The PDK used here is IHP SG13G2 with a modified .lib file: the timing, capacitance and power values were changed, while the .lef, .gds and wire RC files are unchanged. All results below are for the modified .lib, and differ from what the original PDK gives.

<file path="src/rtl/booth_pkg.sv">
// Shared definitions for the radix-2 Booth sequential multiplier:
// FSM encoding, default operand width and Booth recoding pairs.
package booth_pkg;

  typedef enum logic [1:0] {
    IDLE = 2'd0,
    CALC = 2'd1,
    DONE = 2'd2
  } state_t;

  localparam int DEFAULT_WIDTH = 8;

  // {Qreg[0], q_1} patterns that trigger a subtract or an add of M
  localparam logic [1:0] PAIR_SUB = 2'b10;
  localparam logic [1:0] PAIR_ADD = 2'b01;

endpackage

</file>
<file path="src/rtl/booth_seq_ctrl_if.sv">
// Request/result bundle between the operand source and the Booth controller.
interface booth_seq_ctrl_if #(
  parameter int WIDTH = booth_pkg::DEFAULT_WIDTH
);

  logic                 start;
  logic [WIDTH-1:0]     multiplicand;
  logic [WIDTH-1:0]     multiplier;
  logic                 busy;
  logic                 done;
  logic [2*WIDTH-1:0]   product;

  modport master (
    output start, multiplicand, multiplier,
    input  busy, done, product
  );

  modport slave (
    input  start, multiplicand, multiplier,
    output busy, done, product
  );

endinterface

</file>
<file path="src/rtl/booth_step.sv">
// One combinational radix-2 Booth iteration: conditional add/subtract of M
// followed by an arithmetic right shift of {A, Qreg, q_1}.
module booth_step
  import booth_pkg::*;
#(
  parameter int WIDTH = DEFAULT_WIDTH
) (
  input  logic signed [WIDTH:0]   a,
  input  logic        [WIDTH-1:0] q,
  input  logic                    q_1,
  input  logic signed [WIDTH:0]   m,
  output logic signed [WIDTH:0]   a_next,
  output logic        [WIDTH-1:0] q_next,
  output logic                    q_1_next
);

  logic signed [WIDTH:0] sum;

  always_comb begin
    sum = a;
    case ({q[0], q_1})
      PAIR_SUB: sum = a - m;
      PAIR_ADD: sum = a + m;
      default:  sum = a;
    endcase
    a_next   = {sum[WIDTH], sum[WIDTH:1]};
    q_next   = {sum[0], q[WIDTH-1:1]};
    q_1_next = q[0];
  end

endmodule

</file>
<file path="src/rtl/booth_seq_ctrl.sv">
// Sequencing controller for the Booth multiplier: start edge detection,
// operand capture, WIDTH iterations and a registered product with done pulse.
module booth_seq_ctrl
  import booth_pkg::*;
#(
  parameter int WIDTH = DEFAULT_WIDTH
) (
  input  logic              clk,
  input  logic              rst,
  booth_seq_ctrl_if.slave   bus
);

  localparam int CW = $clog2(WIDTH + 1);

  state_t                 state_reg, state_next;
  logic                   start_d_reg;
  logic                   start_pe;
  logic signed [WIDTH:0]  m_reg, m_next;
  logic signed [WIDTH:0]  a_reg, a_next;
  logic [WIDTH-1:0]       q_reg, q_next;
  logic                   q1_reg, q1_next;
  logic [CW-1:0]          count_reg, count_next;
  logic [2*WIDTH-1:0]     product_reg, product_next;

  logic signed [WIDTH:0]  step_a;
  logic [WIDTH-1:0]       step_q;
  logic                   step_q1;

  booth_step #(.WIDTH(WIDTH)) u_step (
    .a        (a_reg),
    .q        (q_reg),
    .q_1      (q1_reg),
    .m        (m_reg),
    .a_next   (step_a),
    .q_next   (step_q),
    .q_1_next (step_q1)
  );

  assign start_pe = bus.start & ~start_d_reg;

  always_comb begin
    state_next   = state_reg;
    m_next       = m_reg;
    a_next       = a_reg;
    q_next       = q_reg;
    q1_next      = q1_reg;
    count_next   = count_reg;
    product_next = product_reg;
    case (state_reg)
      IDLE: begin
        if (start_pe) begin
          m_next     = {bus.multiplicand[WIDTH-1], bus.multiplicand};
          a_next     = '0;
          q_next     = bus.multiplier;
          q1_next    = 1'b0;
          count_next = CW'(WIDTH);
          state_next = CALC;
        end
      end
      CALC: begin
        a_next     = step_a;
        q_next     = step_q;
        q1_next    = step_q1;
        count_next = count_reg - 1'b1;
        if (count_reg == CW'(1)) begin
          // Lower 2*WIDTH bits suffice: the full-precision result always fits.
          product_next = {step_a[WIDTH-1:0], step_q};
          state_next   = DONE;
        end
      end
      DONE:    state_next = IDLE;
      default: state_next = IDLE;
    endcase
  end

  // start_d resets high so a start held through reset does not launch
  always_ff @(posedge clk or posedge rst) begin
    if (rst) begin
      state_reg   <= IDLE;
      start_d_reg <= 1'b1;
      m_reg       <= '0;
      a_reg       <= '0;
      q_reg       <= '0;
      q1_reg      <= 1'b0;
      count_reg   <= '0;
      product_reg <= '0;
    end else begin
      state_reg   <= state_next;
      start_d_reg <= bus.start;
      m_reg       <= m_next;
      a_reg       <= a_next;
      q_reg       <= q_next;
      q1_reg      <= q1_next;
      count_reg   <= count_next;
      product_reg <= product_next;
    end
  end

  assign bus.busy    = (state_reg == CALC);
  assign bus.done    = (state_reg == DONE);
  assign bus.product = product_reg;

endmodule

</file>
<file path="src/flat_wrapper.sv">
// flat-port wrapper written by rule: the top's interface ports become plain ports
module booth_seq_ctrl_flat import booth_pkg::*;
#(
  parameter int WIDTH = DEFAULT_WIDTH
)
  (clk, rst, bus_start, bus_multiplicand, bus_multiplier, bus_busy, bus_done, bus_product);
  booth_seq_ctrl_if #(.WIDTH(WIDTH)) bus_i ();
  input  logic clk;
  input  logic rst;
  input wire logic [$bits(bus_i.start)-1:0] bus_start;
  input wire logic [$bits(bus_i.multiplicand)-1:0] bus_multiplicand;
  input wire logic [$bits(bus_i.multiplier)-1:0] bus_multiplier;
  output wire logic [$bits(bus_i.busy)-1:0] bus_busy;
  output wire logic [$bits(bus_i.done)-1:0] bus_done;
  output wire logic [$bits(bus_i.product)-1:0] bus_product;
  assign bus_i.start = bus_start;
  assign bus_i.multiplicand = bus_multiplicand;
  assign bus_i.multiplier = bus_multiplier;
  assign bus_busy = bus_i.busy;
  assign bus_done = bus_i.done;
  assign bus_product = bus_i.product;
  booth_seq_ctrl #(.WIDTH(WIDTH)) u_core (.clk(clk), .rst(rst), .bus(bus_i));
endmodule
</file>
<file path="config.mk">
export PLATFORM = ihp-sg13g2
export DESIGN_NAME = booth_seq_ctrl_flat
export DESIGN_NICKNAME = d
export VERILOG_FILES = /design/src/rtl/booth_pkg.sv /design/src/rtl/booth_seq_ctrl_if.sv /design/src/rtl/booth_step.sv /design/src/rtl/booth_seq_ctrl.sv /design/src/flat_wrapper.sv
export SDC_FILE = /design/constraint.sdc
export NUM_CORES = 1
export LEC_CHECK = 0
export ABC_AREA = 1
export ABC_CLOCK_PERIOD_IN_PS = 900
export BUFFER_PORTS_ARGS = -buffer_cell sg13g2_buf_2
export CORE_MARGIN = 35
export CORE_UTILIZATION = 45
export CTS_CLUSTER_DIAMETER = 60
export CTS_CLUSTER_SIZE = 6
export DETAILED_ROUTE_END_ITERATION = 10
export GPL_TIMING_DRIVEN = 0
export HOLD_SLACK_MARGIN = 0.02
export LIB_FILES = /design/modified/sg13g2_stdcell_typ_1p20V_25C.lib
export PLACE_DENSITY = 0.8
export SYNTH_ARGS = -nofsm -noshare
export SYNTH_HDL_FRONTEND = slang
export SYNTH_SLANG_ARGS = --single-unit
</file>
<file path="constraint.sdc">
create_clock -name clk -period 0.9 [get_ports clk]
set_input_delay 0.09 -clock clk [delete_from_list [all_inputs] [get_ports clk]]
set_output_delay 0.09 -clock clk [all_outputs]
set_load 0.01 [all_outputs]
</file>
<file path="ihp-sg13g2_excerpts/config.mk">
# From ihp-sg13g2/config.mk (excerpt)
# The design's config.mk overrides what is set with ?=.
export DONT_USE_CELLS += \
sg13g2_lgcp_1 \
sg13g2_sighold \
sg13g2_slgcp_1 \
sg13g2_dfrbp_2
export MIN_ROUTING_LAYER    ?= Metal2
export MAX_ROUTING_LAYER    ?= Metal5
</file>
<file path="ihp-sg13g2_excerpts/tech.lef">
# From ihp-sg13g2/lef/sg13g2_tech.lef (excerpt)
LAYER Metal2
  TYPE ROUTING ;
  DIRECTION VERTICAL ;
  PITCH 0.48 ;
  WIDTH 0.20 ;
END Metal2
LAYER Metal3
  TYPE ROUTING ;
  DIRECTION HORIZONTAL ;
  PITCH 0.42 ;
  WIDTH 0.20 ;
END Metal3
LAYER Metal4
  TYPE ROUTING ;
  DIRECTION VERTICAL ;
  PITCH 0.48 ;
  WIDTH 0.20 ;
END Metal4
LAYER Metal5
  TYPE ROUTING ;
  DIRECTION HORIZONTAL ;
  PITCH 0.42 ;
  WIDTH 0.20 ;
END Metal5
# From ihp-sg13g2/lef/sg13g2_stdcell.lef (excerpt)
SITE CoreSite
  CLASS CORE ;
  SIZE 0.48 BY 3.78 ;
END CoreSite
</file>
<file path="ihp-sg13g2_excerpts/setRC.tcl">
# From ihp-sg13g2/setRC.tcl (excerpt)
# Resistance in kohm and capacitance in pF, per um of wire. Final timing uses extracted values instead.
set_layer_rc -layer Metal2 -resistance 2.53519E-03 -capacitance 1.69121E-04
set_layer_rc -layer Metal3 -resistance 1.54329E-03 -capacitance 1.82832E-04
set_layer_rc -layer Metal4 -resistance 6.31424E-04 -capacitance 1.66454E-04
set_layer_rc -layer Metal5 -resistance 6.84051E-04 -capacitance 8.57431E-05
set_wire_rc -signal -resistance 2.07259E-03 -capacitance 1.73072E-04
set_wire_rc -clock -resistance 2.48603E-03 -capacitance 1.44812E-04
</file>
<file path="ihp-sg13g2_excerpts/modified/cells.lib">
/* modified .lib: these are not the original PDK's values */
/* Excerpt of the modified library that the flow read. It holds, for a selection of cell families,
   the type with the most total area after synthesis of the first run. It also covers part of the
   worst setup path after layout of the first run. Delay tables are given for some arcs of that
   path, cut to the rows and columns near its slews and loads. Of an arc's conditions, only those
   that set its delay on the path are kept. The other tables are samples, cut to their first index
   points. Everything else is left out. */
/* /design/modified/sg13g2_stdcell_typ_1p20V_25C.lib (modified) */
library (sg13g2_stdcell_typ_1p20V_25C) {
  delay_model : table_lookup;
  capacitive_load_unit (1,pf);
  leakage_power_unit : "1pW";
  time_unit : "1ns";
  voltage_unit : "1V";
  nom_voltage : 1.2;
  power_lut_template (POWER_7x7ds1) {
    variable_1 : input_transition_time;
    variable_2 : total_output_net_capacitance;
  }
  lu_table_template (TIMING_DELAY_7x7ds1) {
    variable_1 : input_net_transition;
    variable_2 : total_output_net_capacitance;
  }
  power_lut_template (passive_POWER_7x1ds1) {
    variable_1 : input_transition_time;
  }
  cell (sg13g2_a21o_1) {
    area : 12.7008;
    pin (X) {
      direction : "output";
      function : "((A1*A2)+B1)";
      max_capacitance : 0.3;
      timing () {
        related_pin : "B1";
        timing_sense : positive_unate;
        timing_type : combinational;
        when : "(A1 * !A2)";
        cell_fall (TIMING_DELAY_7x7ds1) {
          index_1 ("0.0186, 0.0966");
          index_2 ("0.001, 0.0234");
          values ( \
            "0.0585911, 0.100589", \
            "0.0796575, 0.121898" \
          );
        }
      }
    }
    pin (A1) {
      direction : "input";
      capacitance : 0.00323392;
    }
    pin (A2) {
      direction : "input";
      capacitance : 0.00334073;
    }
    pin (B1) {
      direction : "input";
      capacitance : 0.00313164;
    }
  }
  cell (sg13g2_a21oi_1) {
    area : 9.072;
    cell_leakage_power : 236.967;
    pin (Y) {
      direction : "output";
      function : "!((A1*A2)+B1)";
      max_capacitance : 0.3;
      internal_power () {
        related_pin : "B1";
        rise_power (POWER_7x7ds1) {
          index_1 ("0.0186, 0.0966, 0.174");
          index_2 ("0.001, 0.0234, 0.039");
          values ( \
            "0.0025355, 0.00304138, 0.00299471", \
            "0.00246829, 0.00276001, 0.00281431", \
            "0.0026424, 0.00267346, 0.00274074" \
          );
        }
      }
    }
    pin (A1) {
      direction : "input";
      capacitance : 0.00358656;
    }
    pin (A2) {
      direction : "input";
      capacitance : 0.00362889;
    }
    pin (B1) {
      direction : "input";
      capacitance : 0.00342517;
    }
  }
  cell (sg13g2_and3_1) {
    area : 12.7008;
    cell_leakage_power : 331.456;
    pin (X) {
      direction : "output";
      function : "(A*B*C)";
      max_capacitance : 0.3;
      timing () {
        related_pin : "A";
        timing_sense : positive_unate;
        timing_type : combinational;
        cell_rise (TIMING_DELAY_7x7ds1) {
          index_1 ("0.0186, 0.0966, 0.174");
          index_2 ("0.001, 0.0234, 0.039");
          values ( \
            "0.0647283, 0.119166, 0.150819", \
            "0.087624, 0.142429, 0.17429", \
            "0.104291, 0.160201, 0.192078" \
          );
        }
      }
    }
    pin (A) {
      direction : "input";
      capacitance : 0.00225679;
    }
    pin (B) {
      direction : "input";
      capacitance : 0.00223782;
    }
    pin (C) {
      direction : "input";
      capacitance : 0.00224501;
    }
  }
  cell (sg13g2_buf_1) {
    area : 7.2576;
    cell_leakage_power : 173.198;
    pin (X) {
      direction : "output";
      function : "A";
      max_capacitance : 0.3;
    }
    pin (A) {
      direction : "input";
      capacitance : 0.00217285;
    }
  }
  cell (sg13g2_buf_8) {
    area : 23.5872;
    pin (X) {
      direction : "output";
      function : "A";
      max_capacitance : 2.4;
      timing () {
        related_pin : "A";
        timing_sense : positive_unate;
        timing_type : combinational;
        cell_rise (TIMING_DELAY_7x7ds1) {
          index_1 ("0.0186, 0.0966, 0.174");
          index_2 ("0.001, 0.1872, 0.312");
          values ( \
            "0.0296113, 0.0682168, 0.0914663", \
            "0.0496496, 0.0888784, 0.112049", \
            "0.0626863, 0.102956, 0.126076" \
          );
        }
      }
    }
    pin (A) {
      direction : "input";
      capacitance : 0.00822315;
    }
  }
  cell (sg13g2_dfrbpq_1) {
    area : 48.9888;
    cell_leakage_power : 1378.39;
    pin (Q) {
      direction : "output";
      function : "IQ";
      max_capacitance : 0.3;
    }
    pin (CLK) {
      direction : "input";
      capacitance : 0.00340671;
      internal_power () {
        rise_power (passive_POWER_7x1ds1) {
          index_1 ("0.0186, 0.0966");
          values ( \
            "0.0173435, 0.016737" \
          );
        }
      }
    }
    pin (D) {
      direction : "input";
      capacitance : 0.00174613;
    }
    pin (RESET_B) {
      direction : "input";
      capacitance : 0.00625659;
    }
    ff (IQ,IQN) {
      clear : "RESET_B'";
      clocked_on : "CLK";
      next_state : "D";
    }
  }
  cell (sg13g2_dfrbpq_2) {
    area : 50.8032;
    pin (Q) {
      direction : "output";
      function : "IQ";
      max_capacitance : 0.6;
      timing () {
        related_pin : "CLK";
        timing_sense : non_unate;
        timing_type : rising_edge;
        cell_rise (TIMING_DELAY_7x7ds1) {
          index_1 ("0.0186, 0.0966, 0.174");
          index_2 ("0.001, 0.0468, 0.078");
          values ( \
            "0.100487, 0.143547, 0.169682", \
            "0.123017, 0.166071, 0.192187", \
            "0.138429, 0.181474, 0.207565" \
          );
        }
      }
    }
    pin (CLK) {
      direction : "input";
      capacitance : 0.00341824;
    }
    pin (D) {
      direction : "input";
      capacitance : 0.00175063;
    }
    pin (RESET_B) {
      direction : "input";
      capacitance : 0.00631079;
    }
    ff (IQ,IQN) {
      clear : "RESET_B'";
      clocked_on : "CLK";
      next_state : "D";
    }
  }
  cell (sg13g2_inv_1) {
    area : 5.4432;
    cell_leakage_power : 120.336;
    pin (Y) {
      direction : "output";
      function : "!(A)";
      max_capacitance : 0.3;
      timing () {
        related_pin : "A";
        timing_sense : negative_unate;
        timing_type : combinational;
        cell_fall (TIMING_DELAY_7x7ds1) {
          index_1 ("0.0186, 0.0966, 0.174");
          index_2 ("0.001, 0.0234");
          values ( \
            "0.0121291, 0.0440104", \
            "0.0242074, 0.0718885", \
            "0.0307481, 0.092656" \
          );
        }
      }
    }
    pin (A) {
      direction : "input";
      capacitance : 0.00275275;
    }
  }
  cell (sg13g2_mux2_1) {
    area : 18.144;
    cell_leakage_power : 357.192;
    pin (X) {
      direction : "output";
      function : "(!S*A0)+(S*A1)";
      max_capacitance : 0.3;
      timing () {
        related_pin : "A0";
        timing_sense : positive_unate;
        timing_type : combinational;
        cell_rise (TIMING_DELAY_7x7ds1) {
          index_1 ("0.0186, 0.0966");
          index_2 ("0.001, 0.0234, 0.039");
          values ( \
            "0.0653205, 0.123709, 0.160411", \
            "0.0946831, 0.153347, 0.190128" \
          );
        }
      }
    }
    pin (A0) {
      direction : "input";
      capacitance : 0.00297519;
    }
    pin (A1) {
      direction : "input";
      capacitance : 0.00308653;
    }
    pin (S) {
      direction : "input";
      capacitance : 0.00540383;
    }
  }
  cell (sg13g2_nand2_1) {
    area : 7.2576;
    cell_leakage_power : 138.118;
    pin (Y) {
      direction : "output";
      function : "!(A*B)";
      max_capacitance : 0.3;
      timing () {
        related_pin : "A";
        timing_sense : negative_unate;
        timing_type : combinational;
        cell_rise (TIMING_DELAY_7x7ds1) {
          index_1 ("0.0186, 0.0966");
          index_2 ("0.001, 0.0234, 0.039");
          values ( \
            "0.0184016, 0.0703568, 0.105378", \
            "0.0354015, 0.104906, 0.141176" \
          );
        }
      }
    }
    pin (A) {
      direction : "input";
      capacitance : 0.00323224;
    }
    pin (B) {
      direction : "input";
      capacitance : 0.00333549;
    }
  }
  cell (sg13g2_nor2_1) {
    area : 7.2576;
    cell_leakage_power : 160.872;
    pin (Y) {
      direction : "output";
      function : "!(A+B)";
      max_capacitance : 0.3;
      internal_power () {
        related_pin : "B";
        rise_power (POWER_7x7ds1) {
          index_1 ("0.0186, 0.0966, 0.174");
          index_2 ("0.001, 0.0234, 0.039");
          values ( \
            "0.00334937, 0.00397583, 0.00397959", \
            "0.00322429, 0.00359603, 0.00364929", \
            "0.00345534, 0.00356287, 0.00359142" \
          );
        }
      }
    }
    pin (A) {
      direction : "input";
      capacitance : 0.00304068;
    }
    pin (B) {
      direction : "input";
      capacitance : 0.00291906;
    }
  }
  cell (sg13g2_nor2b_2) {
    area : 12.7008;
    pin (Y) {
      direction : "output";
      function : "!(A+!B_N)";
      max_capacitance : 0.6;
      timing () {
        related_pin : "B_N";
        timing_sense : positive_unate;
        timing_type : combinational;
        cell_rise (TIMING_DELAY_7x7ds1) {
          index_1 ("0.0186, 0.0966, 0.174");
          index_2 ("0.001, 0.0468");
          values ( \
            "0.0494911, 0.134809", \
            "0.0734479, 0.15884", \
            "0.0893529, 0.175245" \
          );
        }
      }
    }
    pin (A) {
      direction : "input";
      capacitance : 0.00567165;
    }
    pin (B_N) {
      direction : "input";
      capacitance : 0.00268047;
    }
  }
  cell (sg13g2_o21ai_1) {
    area : 9.072;
    cell_leakage_power : 215.288;
    pin (Y) {
      direction : "output";
      function : "!((A1+A2)*B1)";
      max_capacitance : 0.3;
      timing () {
        related_pin : "A1";
        timing_sense : negative_unate;
        timing_type : combinational;
        cell_rise (TIMING_DELAY_7x7ds1) {
          index_1 ("0.0186, 0.0966, 0.174");
          index_2 ("0.001, 0.0234");
          values ( \
            "0.0501311, 0.16772", \
            "0.0715112, 0.192024", \
            "0.085413, 0.212824" \
          );
        }
      }
    }
    pin (A1) {
      direction : "input";
      capacitance : 0.00313554;
    }
    pin (A2) {
      direction : "input";
      capacitance : 0.00310676;
    }
    pin (B1) {
      direction : "input";
      capacitance : 0.00298496;
    }
  }
  cell (sg13g2_or3_1) {
    area : 12.7008;
    cell_leakage_power : 185.323;
    pin (X) {
      direction : "output";
      function : "(A+B+C)";
      max_capacitance : 0.3;
      timing () {
        related_pin : "A";
        timing_sense : positive_unate;
        timing_type : combinational;
        cell_rise (TIMING_DELAY_7x7ds1) {
          index_1 ("0.0186, 0.0966, 0.174");
          index_2 ("0.001, 0.0234, 0.039");
          values ( \
            "0.0329238, 0.0674205, 0.0897126", \
            "0.0537754, 0.0884733, 0.110745", \
            "0.0679519, 0.103207, 0.125459" \
          );
        }
      }
    }
    pin (A) {
      direction : "input";
      capacitance : 0.00274988;
    }
    pin (B) {
      direction : "input";
      capacitance : 0.00267929;
    }
    pin (C) {
      direction : "input";
      capacitance : 0.00254726;
    }
  }
  cell (sg13g2_xnor2_1) {
    area : 14.5152;
    cell_leakage_power : 368.11;
    pin (Y) {
      direction : "output";
      function : "!(A^B)";
      max_capacitance : 0.3;
      timing () {
        related_pin : "A";
        timing_sense : non_unate;
        timing_type : combinational;
        cell_rise (TIMING_DELAY_7x7ds1) {
          index_1 ("0.0186, 0.0966, 0.174");
          index_2 ("0.001, 0.0234");
          values ( \
            "0.0511323, 0.17523", \
            "0.0770215, 0.205468", \
            "0.0931044, 0.231585" \
          );
        }
      }
    }
    pin (A) {
      direction : "input";
      capacitance : 0.00624019;
    }
    pin (B) {
      direction : "input";
      capacitance : 0.00564802;
    }
  }
}
</file>
# results with the modified .lib
== Use of the excerpt's cells after synthesis of the first run ==
Cells by type
  dfrbpq_1: number 48, total area 2351.5 µm²
  a21oi_1: number 36, total area 326.6 µm²
  nor2_1: number 41, total area 297.6 µm²
  inv_1: number 51, total area 277.6 µm²
  xnor2_1: number 12, total area 174.2 µm²
  nor2b_2: number 9, total area 114.3 µm²
  mux2_1: number 4, total area 72.6 µm²
  buf_1: number 8, total area 58.1 µm²
  nand2_1: number 4, total area 29.0 µm²
  o21ai_1: number 3, total area 27.2 µm²
  buf_8: number 1, total area 23.6 µm²
  a21o_1: number 1, total area 12.7 µm²
  and3_1: number 1, total area 12.7 µm²
  or3_1: number 1, total area 12.7 µm²
  types not in the excerpt (13): number 78, total area 783.2 µm²
  all cells: number 298, total area 4573.5 µm²

== Cell delays on the worst setup path of the routed design of the first run ==
Loads are pin plus wire capacitance. Wire resistance can move a delay away from a plain table lookup.
Start of the path
  path kind: reg2reg
  clock arrival at the launching flip-flop: 0.1132 ns
Arc by arc
  dfrbpq_2: pins CLK to Q, edges rise to rise, wire delay to the input 0.0000 ns, slew at the input 0.0250 ns, load 0.0119 pF, arc delay 0.1126 ns, arrival at the output 0.2258 ns
  inv_2: pins A to Y, edges rise to fall, wire delay to the input 0.0001 ns, slew at the input 0.0228 ns, load 0.0062 pF, arc delay 0.0150 ns, arrival at the output 0.2409 ns
  nor2_2: pins B to Y, edges fall to rise, wire delay to the input 0.0000 ns, slew at the input 0.0098 ns, load 0.0297 pF, arc delay 0.0713 ns, arrival at the output 0.3122 ns
  buf_8: pins A to X, edges rise to rise, wire delay to the input 0.0006 ns, slew at the input 0.0853 ns, load 0.0333 pF, arc delay 0.0533 ns, arrival at the output 0.3662 ns
  buf_16: pins A to X, edges rise to rise, wire delay to the input 0.0007 ns, slew at the input 0.0169 ns, load 0.0379 pF, arc delay 0.0330 ns, arrival at the output 0.3999 ns
  a21oi_2: pins B1 to Y, edges rise to fall, wire delay to the input 0.0003 ns, slew at the input 0.0121 ns, load 0.0114 pF, arc delay 0.0195 ns, arrival at the output 0.4197 ns
  a21o_1: pins B1 to X, edges fall to fall, wire delay to the input 0.0001 ns, slew at the input 0.0402 ns, load 0.0090 pF, arc delay 0.0794 ns, arrival at the output 0.4992 ns
  buf_1: pins A to X, edges fall to fall, wire delay to the input 0.0000 ns, slew at the input 0.0284 ns, load 0.0039 pF, arc delay 0.0339 ns, arrival at the output 0.5332 ns
  a21oi_1: pins B1 to Y, edges fall to rise, wire delay to the input 0.0000 ns, slew at the input 0.0118 ns, load 0.0072 pF, arc delay 0.0513 ns, arrival at the output 0.5844 ns
  nor2b_1: pins B_N to Y, edges rise to rise, wire delay to the input 0.0001 ns, slew at the input 0.0540 ns, load 0.0121 pF, arc delay 0.0958 ns, arrival at the output 0.6803 ns
  nor3_1: pins C to Y, edges rise to fall, wire delay to the input 0.0001 ns, slew at the input 0.0723 ns, load 0.0165 pF, arc delay 0.0535 ns, arrival at the output 0.7339 ns
  nor2b_1: pins A to Y, edges fall to rise, wire delay to the input 0.0002 ns, slew at the input 0.0436 ns, load 0.0130 pF, arc delay 0.0732 ns, arrival at the output 0.8072 ns
  nor2b_2: pins B_N to Y, edges rise to rise, wire delay to the input 0.0001 ns, slew at the input 0.0785 ns, load 0.0080 pF, arc delay 0.0809 ns, arrival at the output 0.8883 ns
  buf_2: pins A to X, edges rise to rise, wire delay to the input 0.0001 ns, slew at the input 0.0321 ns, load 0.0093 pF, arc delay 0.0398 ns, arrival at the output 0.9282 ns
  nor3_2: pins B to Y, edges rise to fall, wire delay to the input 0.0001 ns, slew at the input 0.0162 ns, load 0.0097 pF, arc delay 0.0221 ns, arrival at the output 0.9504 ns
  buf_2: pins A to X, edges fall to fall, wire delay to the input 0.0001 ns, slew at the input 0.0339 ns, load 0.0095 pF, arc delay 0.0422 ns, arrival at the output 0.9927 ns
  nor4_2: pins C to Y, edges fall to rise, wire delay to the input 0.0001 ns, slew at the input 0.0146 ns, load 0.0090 pF, arc delay 0.0870 ns, arrival at the output 1.0798 ns
  nor3_1: pins B to Y, edges rise to fall, wire delay to the input 0.0001 ns, slew at the input 0.0842 ns, load 0.0036 pF, arc delay 0.0368 ns, arrival at the output 1.1167 ns
  nor2b_1: pins A to Y, edges fall to rise, wire delay to the input 0.0000 ns, slew at the input 0.0275 ns, load 0.0036 pF, arc delay 0.0336 ns, arrival at the output 1.1503 ns
  inv_1: pins A to Y, edges rise to fall, wire delay to the input 0.0000 ns, slew at the input 0.0306 ns, load 0.0038 pF, arc delay 0.0182 ns, arrival at the output 1.1686 ns
End of the path
  arrival: 1.1686 ns
  data required time: 0.9483 ns
  setup slack: -0.2203 ns

# results with the modified .lib
==> results.txt, run 1 <==
The type of the most critical hold path is in -> reg. The final standard cell area without fillers is 0.005552 mm2. The shortest period the worst path allows is 1.120 ns. After clock tree synthesis, the clock-pin slew on the worst setup and hold paths is 0.03 ns. The number of flip-flops and latches in the synthesized netlist came out at 48. The biggest fanout along the worst timing path came out at 8. The inserted tap cell count is 0. The proportion of layout cells with a drive suffix above 1 came out at 26.61%. By instance count, the cell type seen most on the critical path is nor2b_1. Summing the areas of all xor and xnor instances in the mapped netlist gives 4.126% of the synthesized area. The number of antenna diodes in the final layout is 0. The final antenna-violating net count is 0. The share of the clock period used by the worst path came out at 124.5%.

The worst relative slew slack came out at 92.92%. The cell area after placement is 0.005039 mm2. The final layout net count is 408. The via count of the first global-routing pass came out at 2263. The number of top-level pins is 37.

The cell count of the worst hold path is 2. The TritonCTS buffer count is 9. The worst-case clock skew came out at 0.002474 ns. The dominant combinational cell family by area after synthesis is simple AND/OR/NAND/NOR gates.

The buffer levels on the longest clock path came out at 2. The multi-input gate area in the final layout is 0.001972 mm2. The total standard cell area after synthesis is 0.004574 mm2. Setup violations remaining at the end of the flow were counted as 8. The required time of the critical path came out at 0.95 ns. For this run, the top clock speed supported by timing is 892.6 MHz.

The arrival time of the worst setup path is 1.17 ns. The longest individual stage delay on the worst path came out at 0.11 ns. The register cell area after layout is 0.002359 mm2.

The fraction of synthesized area in multiplexers is 1.587%. The origin of the critical flop-to-flop path is u_core.q1_reg. The final design utilization came out at 58.56%. The initialized floorplan defines 25 standard-cell rows. The number of nets handed over by synthesis was 317. The worst register-to-register path has a setup slack of -0.22 ns. The total of buffers placed on input and output ports came out at 36.

The tree is rooted in a buf_4. The global-route usage over all layers is 4.413%. Using the TritonRoute via totals, the vias-per-cell ratio works out to 5.716. The post-route worst setup slack is -0.2203 ns. The H-tree was split into 3 levels. The number of buffers inserted for hold repair after clock tree synthesis came out at 0. TritonCTS built the clock tree. The max-slew violation total from the final report came out at 0. The count of warnings emitted by yosys came out at 1. The register with the most flip-flops in the layout has 16 of them. The initial DRC count came out at 79. The relative area change from synthesis to final layout came out at 21.38%. The global-route wire length before repair came out at 14360 um.

The routed layout has 2212 vias. The tool flagged a number of max-cap violations equal to 0. The run finished, with violations left.

By startpoint and endpoint, the worst setup path is classified as reg -> reg. The setup total negative slack is -1.283 ns. For this run, the leading register cell type out of synthesis is dfrbpq_1. After Yosys synthesis, and, or, nand and nor cells account for 22.26% of the synthesized area. The placer congestion estimate is 0.5017. Timing analysis after detailed placement gives a worst setup slack of -0.3008 ns. The region available for standard cell placement spans 0.009480 mm2. The die span in x came out at 170.8 um. Dividing the synthesized area by the synthesized cell count gives 15.35 um2. The final reports fail on negative setup slack.

The length in cells of the worst reg-to-reg path came out at 19. The initial core utilization is 48.25%. The total routed wirelength is 9539 um.

Among all stages on the critical path, the largest delay is contributed by dfrbpq_2. The endpoint of the most critical setup path is u_core.a_reg[7]. Counting distinct cell types in the post-synthesis netlist gives 27.

The signal on the critical path passes through inv_2, nor2_2, buf_8, buf_16, a21oi_2, a21o_1, buf_1, a21oi_1, nor2b_1, nor3_1, nor2b_1, nor2b_2, buf_2, nor3_2, buf_2, nor4_2, nor3_1, nor2b_1, inv_1. The most critical setup path has its startpoint at u_core.q1_reg. The synthesized netlist devotes 12.44% of its cell area to compound gates.

The die outline area came out at 0.02918 mm2. The later-pin clock latency in the skew report is 0.12 ns. The worst register-to-register path ends at u_core.a_reg[7].

The post-synthesis instance total came out at 298. The final count of hold timing violations came to 0. The clock sink count is 48. Dividing the detail-routed wire length by the instance count gives 24.65 um. The number of max-fanout violations in the final report was 0. Summed over all layers, the global routing overflow is 0. The number of inserted filler cells in the final layout is 521. For the pin with the worst max-slew slack, the measured transition is 0.1776 ns.

The pin count of the biggest net entering global routing is 9. The kind of start point of the critical path is a register. The first-pass detailed-route iteration total is 4.

After legalization and detailed placement, the total HPWL measured 7156 um. After synthesis, flip-flops and latches occupy 51.41% of the total area. The final routed DRC violation total is 0. The number of antenna violations at the first check in global routing came to 0. In this run the vertical extent of the chip is 170.8 um.

STA classifies the critical path endpoint as a register. Setup repair after global routing could not meet its margin everywhere.
==> routing by layer <==
layer	vias to the layer above	global-route usage (%)	wire, um
Metal1	1177	-	-
Metal2	1005	10.59	5071
Metal3	30	7.386	4303
Metal4	0	0	163
Metal5	-	0	0
==> worst min path at each step <==
stage / start / to / slack, ns
after detailed placement: bus_start / u_core.start_d_reg / 0.16
after floorplan: bus_start / u_core.start_d_reg / 0.12
final: bus_start / u_core.start_d_reg / 0.04
after global routing: bus_start / u_core.start_d_reg / 0.02
after global placement: bus_start / u_core.start_d_reg / 0.16
after CTS: bus_start / u_core.start_d_reg / 0.03
==> cells in the mapped netlist (3+ instances only) <==
master    count  area, um2
a21oi_1      36      326.6
a22oi_1      16      173.6
buf_1         8      58.06
dfrbpq_1     48       2351
inv_1        51      277.6
mux2_1        4      72.58
nand2_1       4      29.03
nand3_1       3      27.22
nor2_1       41      297.6
nor2_2        5      54.43
nor2b_1      23      208.7
nor2b_2       9      114.3
nor3_1       21      190.5
o21ai_1       3      27.22
xnor2_1      12      174.2
==> kinds of logic (layout without fill, tap and decap cells) <==
kind of cell	after synthesis	in the layout
compound gates	58	58
buf+inv	62	151
flops	48	48
xor+xnor	13	13
simple gates	113	113
mux	4	4
==> layout make-up <==
type                       count  share of cell area (%)
clock buffer                   9                   2.353
timing repair buffer          81                   13.30
sequential                    48                   42.48
inverter                      53                   5.294
multi-input combinational    188                   35.52
buffer                         8                   1.046
==> cell usage in the layout (no fill, tap or decap), types with 11 or more instances in the layout <==
master    netlist  final
nor2_2          5     12
nor2b_1        23     21
inv_1          51     50
nor2_1         41     34
a22oi_1        16     16
nor3_1         21     12
xnor2_1        12     12
buf_2           0     44
buf_1           8     42
a21oi_1        36     34
nor2b_2         9     11
dfrbpq_1       48     44
==> stage by stage <==
stage	hold slack, ns	cells
floorplan	0.1206	298
global route	0.02338	387
finish	0.03824	387
global placement	0.1557	334
detailed placement	0.1557	353
CTS	0.03183	380
==> critical path: cells and delay by family (launching register included) <==
family | cells | cell delay (ns)
AND/OR/NAND/NOR | 9 | 0.55
flip-flops | 1 | 0.11
buffers and inverters | 7 | 0.22
AO/OA/AOI/OAI | 3 | 0.15
==> repair_timing <==
action / in CTS / in global routing
resized for setup: 17 / 20
setup endpoints to repair: 17 / 19
hold endpoints to repair: 0 / 0
pin swaps: 9 / 11
setup buffers: 18 / 8
Power of run 1 is not shown: default switching activity piles up to over one toggle a cycle in this logic, so the estimate is an artifact.
==> run 2: changes to the inputs <==
--- a/config.mk
+++ b/config.mk
@@ -8,7 +8,7 @@
 export ABC_AREA = 1
 export ABC_CLOCK_PERIOD_IN_PS = 900
 export BUFFER_PORTS_ARGS = -buffer_cell sg13g2_buf_2
-export CORE_MARGIN = 35
+export CORE_MARGIN = 20
 export CORE_UTILIZATION = 45
 export CTS_CLUSTER_DIAMETER = 60
 export CTS_CLUSTER_SIZE = 6
@@ -16,7 +16,8 @@
 export GPL_TIMING_DRIVEN = 0
 export HOLD_SLACK_MARGIN = 0.02
 export LIB_FILES = /design/modified/sg13g2_stdcell_typ_1p20V_25C.lib
-export PLACE_DENSITY = 0.8
+export PLACE_DENSITY = 0.79
 export SYNTH_ARGS = -nofsm -noshare
 export SYNTH_HDL_FRONTEND = slang
+export SYNTH_HIERARCHICAL = 1
 export SYNTH_SLANG_ARGS = --single-unit
==> constraint.sdc (replaced) <==
create_clock -name clk -period 0.9 [get_ports clk]
set_input_delay 0.09 -clock clk [delete_from_list [all_inputs] [get_ports clk]]
set_output_delay 0.09 -clock clk [all_outputs]
set_load 0.05 [all_outputs]
# results with the modified .lib
==> results.txt, run 2 <==
The longest individual stage delay on the worst path was 0.11 ns (about the same). The worst hold path terminates at u_core/start_d_reg. The core footprint came out at 0.01073 mm2 (+13%). Ranked by total cell area, the synthesized netlist is headed by dfrbpq_1 48%, inv_1 8.3%, nor2_1 7.1%. The highest-delay cell along the critical path is dfrbpq_2.

The clock sink count came out at 49 (+2.1%). Sorting the synthesized cells by how often they occur yields 76 x inv_1, 49 x dfrbpq_1, 49 x nor2_1. The number of placement rows is 27 (+8.0%). The inserted tap cell count is 0 (unchanged). In the layout the commonest cells are 74 x inv_1, 54 x buf_1, 47 x buf_2. The average instance area after synthesis came to 13.91 um2 (-9.4%). The cell family contributing the most delay on the critical path is simple AND/OR/NAND/NOR gates.

The first-pass detailed-route iteration total is 4 (unchanged). The endpoint of the worst-slack reg-to-reg timing path is u_core/a_reg[7]. Setup repair after global routing could not meet its margin everywhere.

The run finished, with violations left. The total setup violations reported at the end of the flow came out at 11 (+3). The length in cells of the worst reg-to-reg path was 21 (+2). The final routed DRC violation total is 0 (unchanged).

The synthesized netlist net count came to 379 (+20%). The most repeated cell in the gate-level netlist after synthesis is inv_1. STA classifies the critical path startpoint as a register. The required time of the critical path was 0.95 ns (about the same). The proportion of layout cells with a drive suffix above 1 is 27.49% (+0.87 points). The number of inserted filler cells in the final layout is 604 (+16%). Clock tree synthesis selected as its root buffer the cell buf_4. The later-pin clock latency in the skew report came out at 0.12 ns (about the same). The max-slew violation total from the final report is 0 (unchanged). The most used cell along the critical path is nor2b_2. The TritonCTS buffer count came to 9 (unchanged). The number of max-fanout violations in the final report is 0 (unchanged). The cell count of the worst hold path came to 2 (unchanged).

The placer congestion estimate is 0.4804 (-4.2%). The count of warnings emitted by yosys is 5 (+4). The number of max-capacitance violations reported came out at 0 (unchanged). The transition time at the pin with the least slew margin is 0.1509 ns (-0.02673 ns).

The largest total area in the synthesized netlist belongs to dfrbpq_1. The number of buffers inserted for hold repair after clock tree synthesis is 0 (unchanged). The signal on the critical path passes through nor3_2, buf_2, nand2_2, nor2_2, nor2_2, xnor2_1, buf_2, xnor2_1, nor2b_2, nor2b_2, nor2b_2, nor2b_2, nor2b_2, nor3_2, nor2_1, inv_1, nor3_2, nor2_2, buf_1, a22oi_1, inv_1. The number of antenna diodes is 0 (unchanged). The worst relative slew slack came out at 93.98% (+1.1 points). The worst-case clock skew is 0.002551 ns (+0.00007642 ns).

The top-area cell type share of the netlist area came to 47.94% (-3.5 points). The chip height is 145.5 um (-15%). The pin count of the biggest net entering global routing is 9 (unchanged).

The initial DRC count is 122 (+54%). The minimum setup slack among reg-to-reg paths came out at -0.20 ns (+0.02 ns). The post-route worst setup slack came out at -0.2030 ns (+0.01735 ns). The final hold slack came out at 0.03795 ns (-0.0002830 ns). The share of the clock period used by the worst path was 122.6% (-1.9 points). The die span in x is 145.5 um (-15%).

The buffer levels on the longest clock path came to 2 (unchanged). The worst hold path begins at bus_start. The number of flip-flops and latches in the synthesized netlist came out at 49 (+2.1%). The average vias per placed instance came to 5.392 (-5.7%).

The overflow left after global routing was 0 (unchanged). The arrival time of the worst setup path came to 1.15 ns (-0.02 ns). The final layout net count is 476 (+17%). The initial core utilization is 46.68% (-1.6 points).

The origin of the critical flop-to-flop path is u_core/m_reg[0]. The global-route wire length before repair was 14900 um (+3.7%). STA classifies the critical path endpoint as a register. The critical path is of the reg -> reg type. The global-route usage over all layers came out at 6.099% (+1.7 points). TritonCTS built the clock tree. The min-delay analysis places its worst path in the category in -> reg. The total via count after detailed routing came out at 2491 (+13%). The flip-flop count of the largest register, all copies and words added came out at 16 (unchanged).

The final antenna-violating net count is 0 (unchanged). The sequential element share of the synthesized area came out at 47.94% (-3.5 points). The biggest fanout along the worst timing path is 3 (-5). The average routed wire per standard cell came out at 20.00 um (-19%). The total standard cell area after synthesis is 0.005008 mm2 (+9.5%). The maximum clock frequency is 906.6 MHz (+1.6%). The shortest period the worst path allows is 1.103 ns (-0.01735 ns). The total routed wirelength came out at 9238 um (-3.2%). The post-detailed-placement half-perimeter wirelength came to 6660 um (-6.9%). The count of cell types in the netlist came out at 25 (-7.4%). The via count of the first global-routing pass came out at 2551 (+13%).

The final design utilization is 56.98% (-1.6 points). The total of buffers placed on input and output ports came to 36 (unchanged). The count of H-tree levels built during CTS came out at 3 (unchanged). The CTS clock-pin slew for the worst setup and hold paths came out at 0.03 ns (about the same). The worst path buffer plus inverter count came out at 5 (-2). The final count of hold timing violations came to 0 (unchanged). The commonest non-fill, non-tap cell in the layout is inv_1. The number of antenna violations at the first check in global routing is 0 (unchanged). The most used flip-flop cell after synthesis is dfrbpq_1.

The relative area change from synthesis to final layout is 22.07%. The die outline area came out at 0.02117 mm2 (-27%). The number of top-level pins was 37 (unchanged). The worst slack after detailed placement came out at -0.2904 ns (+0.01047 ns). The checks that failed: negative setup slack.

The post-synthesis instance total is 360 (+21%).
-- run 2: worst max-delay path by stage --
stage	depth (start not counted)	slack [ns]	start	to
final	21	-0.20	u_core/m_reg[0]	u_core/a_reg[7]
after global routing	21	-0.30	u_core/m_reg[0]	u_core/a_reg[7]
after CTS	21	-0.16	u_core/m_reg[2]	u_core/bus.product[15]
after detailed placement	27	-0.29	u_core/q1_reg	u_core/a_reg[8]
after global placement	20	-0.22	u_core/q1_reg	u_core/bus.product[15]
after floorplan	20	-0.13	u_core/q1_reg	u_core/bus.product[15]
-- run 2: cells by family (layout without fill, tap and decap cells) --
kind of cell / after synthesis / count (layout) / share of synthesized area [%]
compound gates: 55 / 55 / 10.46
simple gates: 143 / 143 / 25.22
xor+xnor: 17 / 17 / 4.928
flops: 49 / 49 / 47.94
buf+inv: 96 / 198 / 11.45
-- run 2: layout make-up --
type / count / area (um2) / area share (%)
timing repair buffer: 86 / 738.5 / 12.08
inverter: 78 / 435.5 / 7.124
buffer: 18 / 141.5 / 2.315
multi-input combinational: 215 / 2156 / 35.26
sequential: 49 / 2410 / 39.42
clock buffer: 16 / 232.2 / 3.799
-- run 2: stage by stage --
| stage | area [um2] | std cells | setup TNS (ns) |
|---|---|---|---|
| detailed placement | 5499 | 417 | -2.194 |
| floorplan | 5020 | 360 | -0.6683 |
| global placement | 5347 | 396 | -6.956 |
| global route | 6113 | 462 | -2.595 |
| CTS | 6038 | 464 | -1.411 |
| finish | 6113 | 462 | -1.623 |
-- run 2: repair_timing --
item,CTS,global route
resized for setup,20,23
setup buffers,34,9
pin swaps,18,16
setup endpoints to repair,13,12
-- run 2: per-layer routing --
metal / vias to the layer above / GRT usage (%) / routed length, um
Metal3: 65 / 9.571 / 3918
Metal5: - / 0 / 0
Metal4: 0 / 0 / 367
Metal2: 1104 / 15.56 / 4952
Metal1: 1322 / - / -
Power of run 2 is left out for the same reason.
==> run 3: changes to the inputs <==
--- a/config.mk
+++ b/config.mk
@@ -5,7 +5,6 @@
 export SDC_FILE = /design/constraint.sdc
 export NUM_CORES = 1
 export LEC_CHECK = 0
-export ABC_AREA = 1
 export ABC_CLOCK_PERIOD_IN_PS = 900
 export BUFFER_PORTS_ARGS = -buffer_cell sg13g2_buf_2
 export CORE_MARGIN = 20
# results with the modified .lib
==> results.txt, run 3 <==
The flow ran to the end, but the final reports show violations. The final reports fail on negative setup slack. The via count of the first global-routing pass is 2311 (-9.4%). The number of antenna diodes is 0 (unchanged).

The required time of the critical path is 0.95 ns (about the same). The sequential element share of the synthesized area came out at 47.05% (-0.89 points). The number of placement rows was 27 (unchanged). Setup repair after global routing could not meet its margin everywhere.

In the synthesized netlist, the cells that appear most often are 49 x dfrbpq_1, 40 x mux2_1, 15 x a21oi_1, 15 x and2_1, 14 x nor2_1. The global-route wire length before repair is 15620 um (+4.9%). The die outline area is 0.02146 mm2 (+1.4%).

STA classifies the critical path startpoint as a register. The worst-case clock skew was 0.003597 ns (+0.001046 ns). The cell count of the worst hold path came out at 2 (unchanged).

The number of max-capacitance violations reported is 0 (unchanged). The arrival time of the worst setup path is 1.38 ns (+0.23 ns). The pin count of the biggest net entering global routing is 9 (unchanged). The post-route worst setup slack is -0.4279 ns (-0.2249 ns).

The length in cells of the worst reg-to-reg path came out at 17 (-19%). The final antenna-violating net count is 0 (unchanged). The chip height came to 146.5 um (+0.68%). The number of max-fanout violations in the final report is 0 (unchanged). The global-route usage over all layers is 6.536% (+0.44 points).

The total length of routed Metal4 wires was 554 um (+51%). The top-area cell type share of the netlist area is 47.05% (-0.89 points). The die span in x is 146.5 um (+0.68%). The share of the clock period used by the worst path is 147.5% (+25 points). The total setup violations reported at the end of the flow is 15 (+4). Among all cell types in the netlist, the one instantiated most often is dfrbpq_1. The count of warnings emitted by yosys came out at 5 (unchanged). The final design utilization came to 57.32% (+0.34 points).

The number of top-level pins is 37 (unchanged). The CTS clock-pin slew for the worst setup and hold paths is 0.03 ns (about the same). The detailed-routed wire length on Metal3 came out at 3988 um (+1.8%). The initial core utilization was 47.13% (+0.45 points).

The total of buffers placed on input and output ports was 36 (unchanged). The first-pass detailed-route iteration total came to 4 (unchanged). The flip-flop count of the largest register, all copies and words added was 16 (unchanged). The critical path start-end classification is reg -> reg. The most used flip-flop cell after synthesis is dfrbpq_1.

The max-slew violation total from the final report was 0 (unchanged). The core footprint is 0.01083 mm2 (+0.91%). The final standard cell area without fillers came out at 0.006205 mm2 (+1.5%).

The worst relative slew slack was 90.98% (-3.0 points). The biggest fanout along the worst timing path was 6 (+3). Leaving out fill and tap cells, the most frequent cell in the layout is buf_2. The buffer levels on the longest clock path came to 2 (unchanged). The TritonCTS buffer count was 9 (unchanged). In this run the clock root is driven by a buf_4. The cell area after placement came to 0.005548 mm2 (+0.89%).

The proportion of layout cells with a drive suffix above 1 came to 25.78% (-1.7 points). The minimum setup slack among reg-to-reg paths came out at -0.43 ns (-0.22 ns). The final routed DRC violation total came out at 0 (unchanged).

The transition time at the pin with the least slew margin was 0.2262 ns (+0.07528 ns). The synthesized netlist net count is 294 (-22%). STA classifies the critical path endpoint as a register. dfrbpq_1 takes more of the synthesized area than any other cell. The inserted tap cell count came out at 0 (unchanged). The shortest period the worst path allows came to 1.328 ns (+0.2249 ns).

The final count of hold timing violations came out at 0 (unchanged). The relative area change from synthesis to final layout came out at 21.62%. The average instance area after synthesis was 18.55 um2 (+33%). The maximum clock frequency is 753.1 MHz (-17%). The setup total negative slack is -4.407 ns (-2.784 ns).

In the post-synthesis netlist, the biggest area contributors are dfrbpq_1 47%, mux2_1 14%, xnor2_1 3.7%. The type of the most critical hold path is in -> reg. TritonCTS built the clock tree.

The later-pin clock latency in the skew report is 0.12 ns (about the same). In the layout the commonest cells are 54 x buf_2, 51 x buf_1, 45 x dfrbpq_1. The final layout net count came to 398 (-16%).

The worst slack after detailed placement is -0.6159 ns (-0.3256 ns). The number of antenna violations at the first check in global routing was 0 (unchanged). The average vias per placed instance is 6.117 (+13%).

The clock sink count was 49 (unchanged). The overflow left after global routing is 0 (unchanged). The length of routed wiring on Metal2 is 5372 um (+8.5%). The average routed wire per standard cell came out at 25.84 um (+29%). The post-detailed-placement half-perimeter wirelength was 6793 um (+2.0%). The number of buffers inserted for hold repair after clock tree synthesis came out at 0 (unchanged).

The initial DRC count came to 165 (+35%). The count of cell types in the netlist came out at 35 (+40%). The total via count after detailed routing is 2349 (-5.7%). The post-synthesis instance total came out at 275 (-24%). The number of flip-flops and latches in the synthesized netlist is 49 (unchanged). The total routed wirelength is 9922 um (+7.4%). The count of H-tree levels built during CTS was 3 (unchanged). The placer congestion estimate is 0.5128 (+6.7%). The total standard cell area after synthesis is 0.005102 mm2 (+1.9%).
-- run 3: timing repair --
action	4_1_cts	5_1_grt
pin swaps	24	19
gates resized for setup	13	13
setup buffers	47	8
setup endpoints to repair	15	20
-- run 3: final timing paths --
| path | start | end |
|---|---|---|
| setup reg to reg | u_core/m_reg[0] | u_core/a_reg[6] |
| setup / recovery | u_core/m_reg[0] | u_core/a_reg[6] |
| hold reg to reg | u_core/a_reg[0] | u_core/a_reg[0] |
| max in group asynchronous | rst | u_core/bus.product[2] |
| hold / removal | bus_start | u_core/start_d_reg |
| min in group asynchronous | rst | u_core/bus.product[15] |
-- run 3: stage by stage --
stage,hold WS [ns],cells
floorplan,0.1206,275
global placement,0.1581,311
detailed placement,0.1621,327
CTS,0.03518,384
global route,0.03006,384
finish,0.04047,384
-- run 3: cells by family after synthesis --
group                     synth area share, %
xor gates and xnor gates                5.690
DFF                                     47.05
AOI/OAI and AO/OA                       9.778
and+or+nand+nor                         16.82
muxes                                   14.23
buffers and inverters                   6.437
-- run 3: metal layers --
metal	up-vias	global-route usage, %	part of all wire (%)
Metal1	1207	-	-
Metal2	1045	17.84	54
Metal3	95	9.170	40
Metal4	2	0.2586	5.6
Metal5	-	0	0.071
-- run 3: area by class of cell --
type / count / area (um2)
fill: 567 / 4621
multi-input combinational: 195 / 2410
sequential: 49 / 2408
timing repair buffer: 93 / 811.0
buffer: 20 / 284.9
clock buffer: 16 / 232.2
inverter: 11 / 59.88
-- run 3: critical path, cell delays in order, from the launching register on --
cell and delay, ns:
dfrbpq_2 0.12, buf_8 0.04, buf_16 0.03, or3_1 0.08, and3_2 0.07, nor2_1 0.09
a221oi_1 0.07, buf_2 0.05, buf_2 0.04, nand2b_2 0.09, a221oi_1 0.11, a221oi_1 0.06
buf_2 0.06, xor2_1 0.07, nand2_1 0.06, xnor2_1 0.11, and2_1 0.06, a21o_1 0.06
Power of run 3 is left out for the same reason.
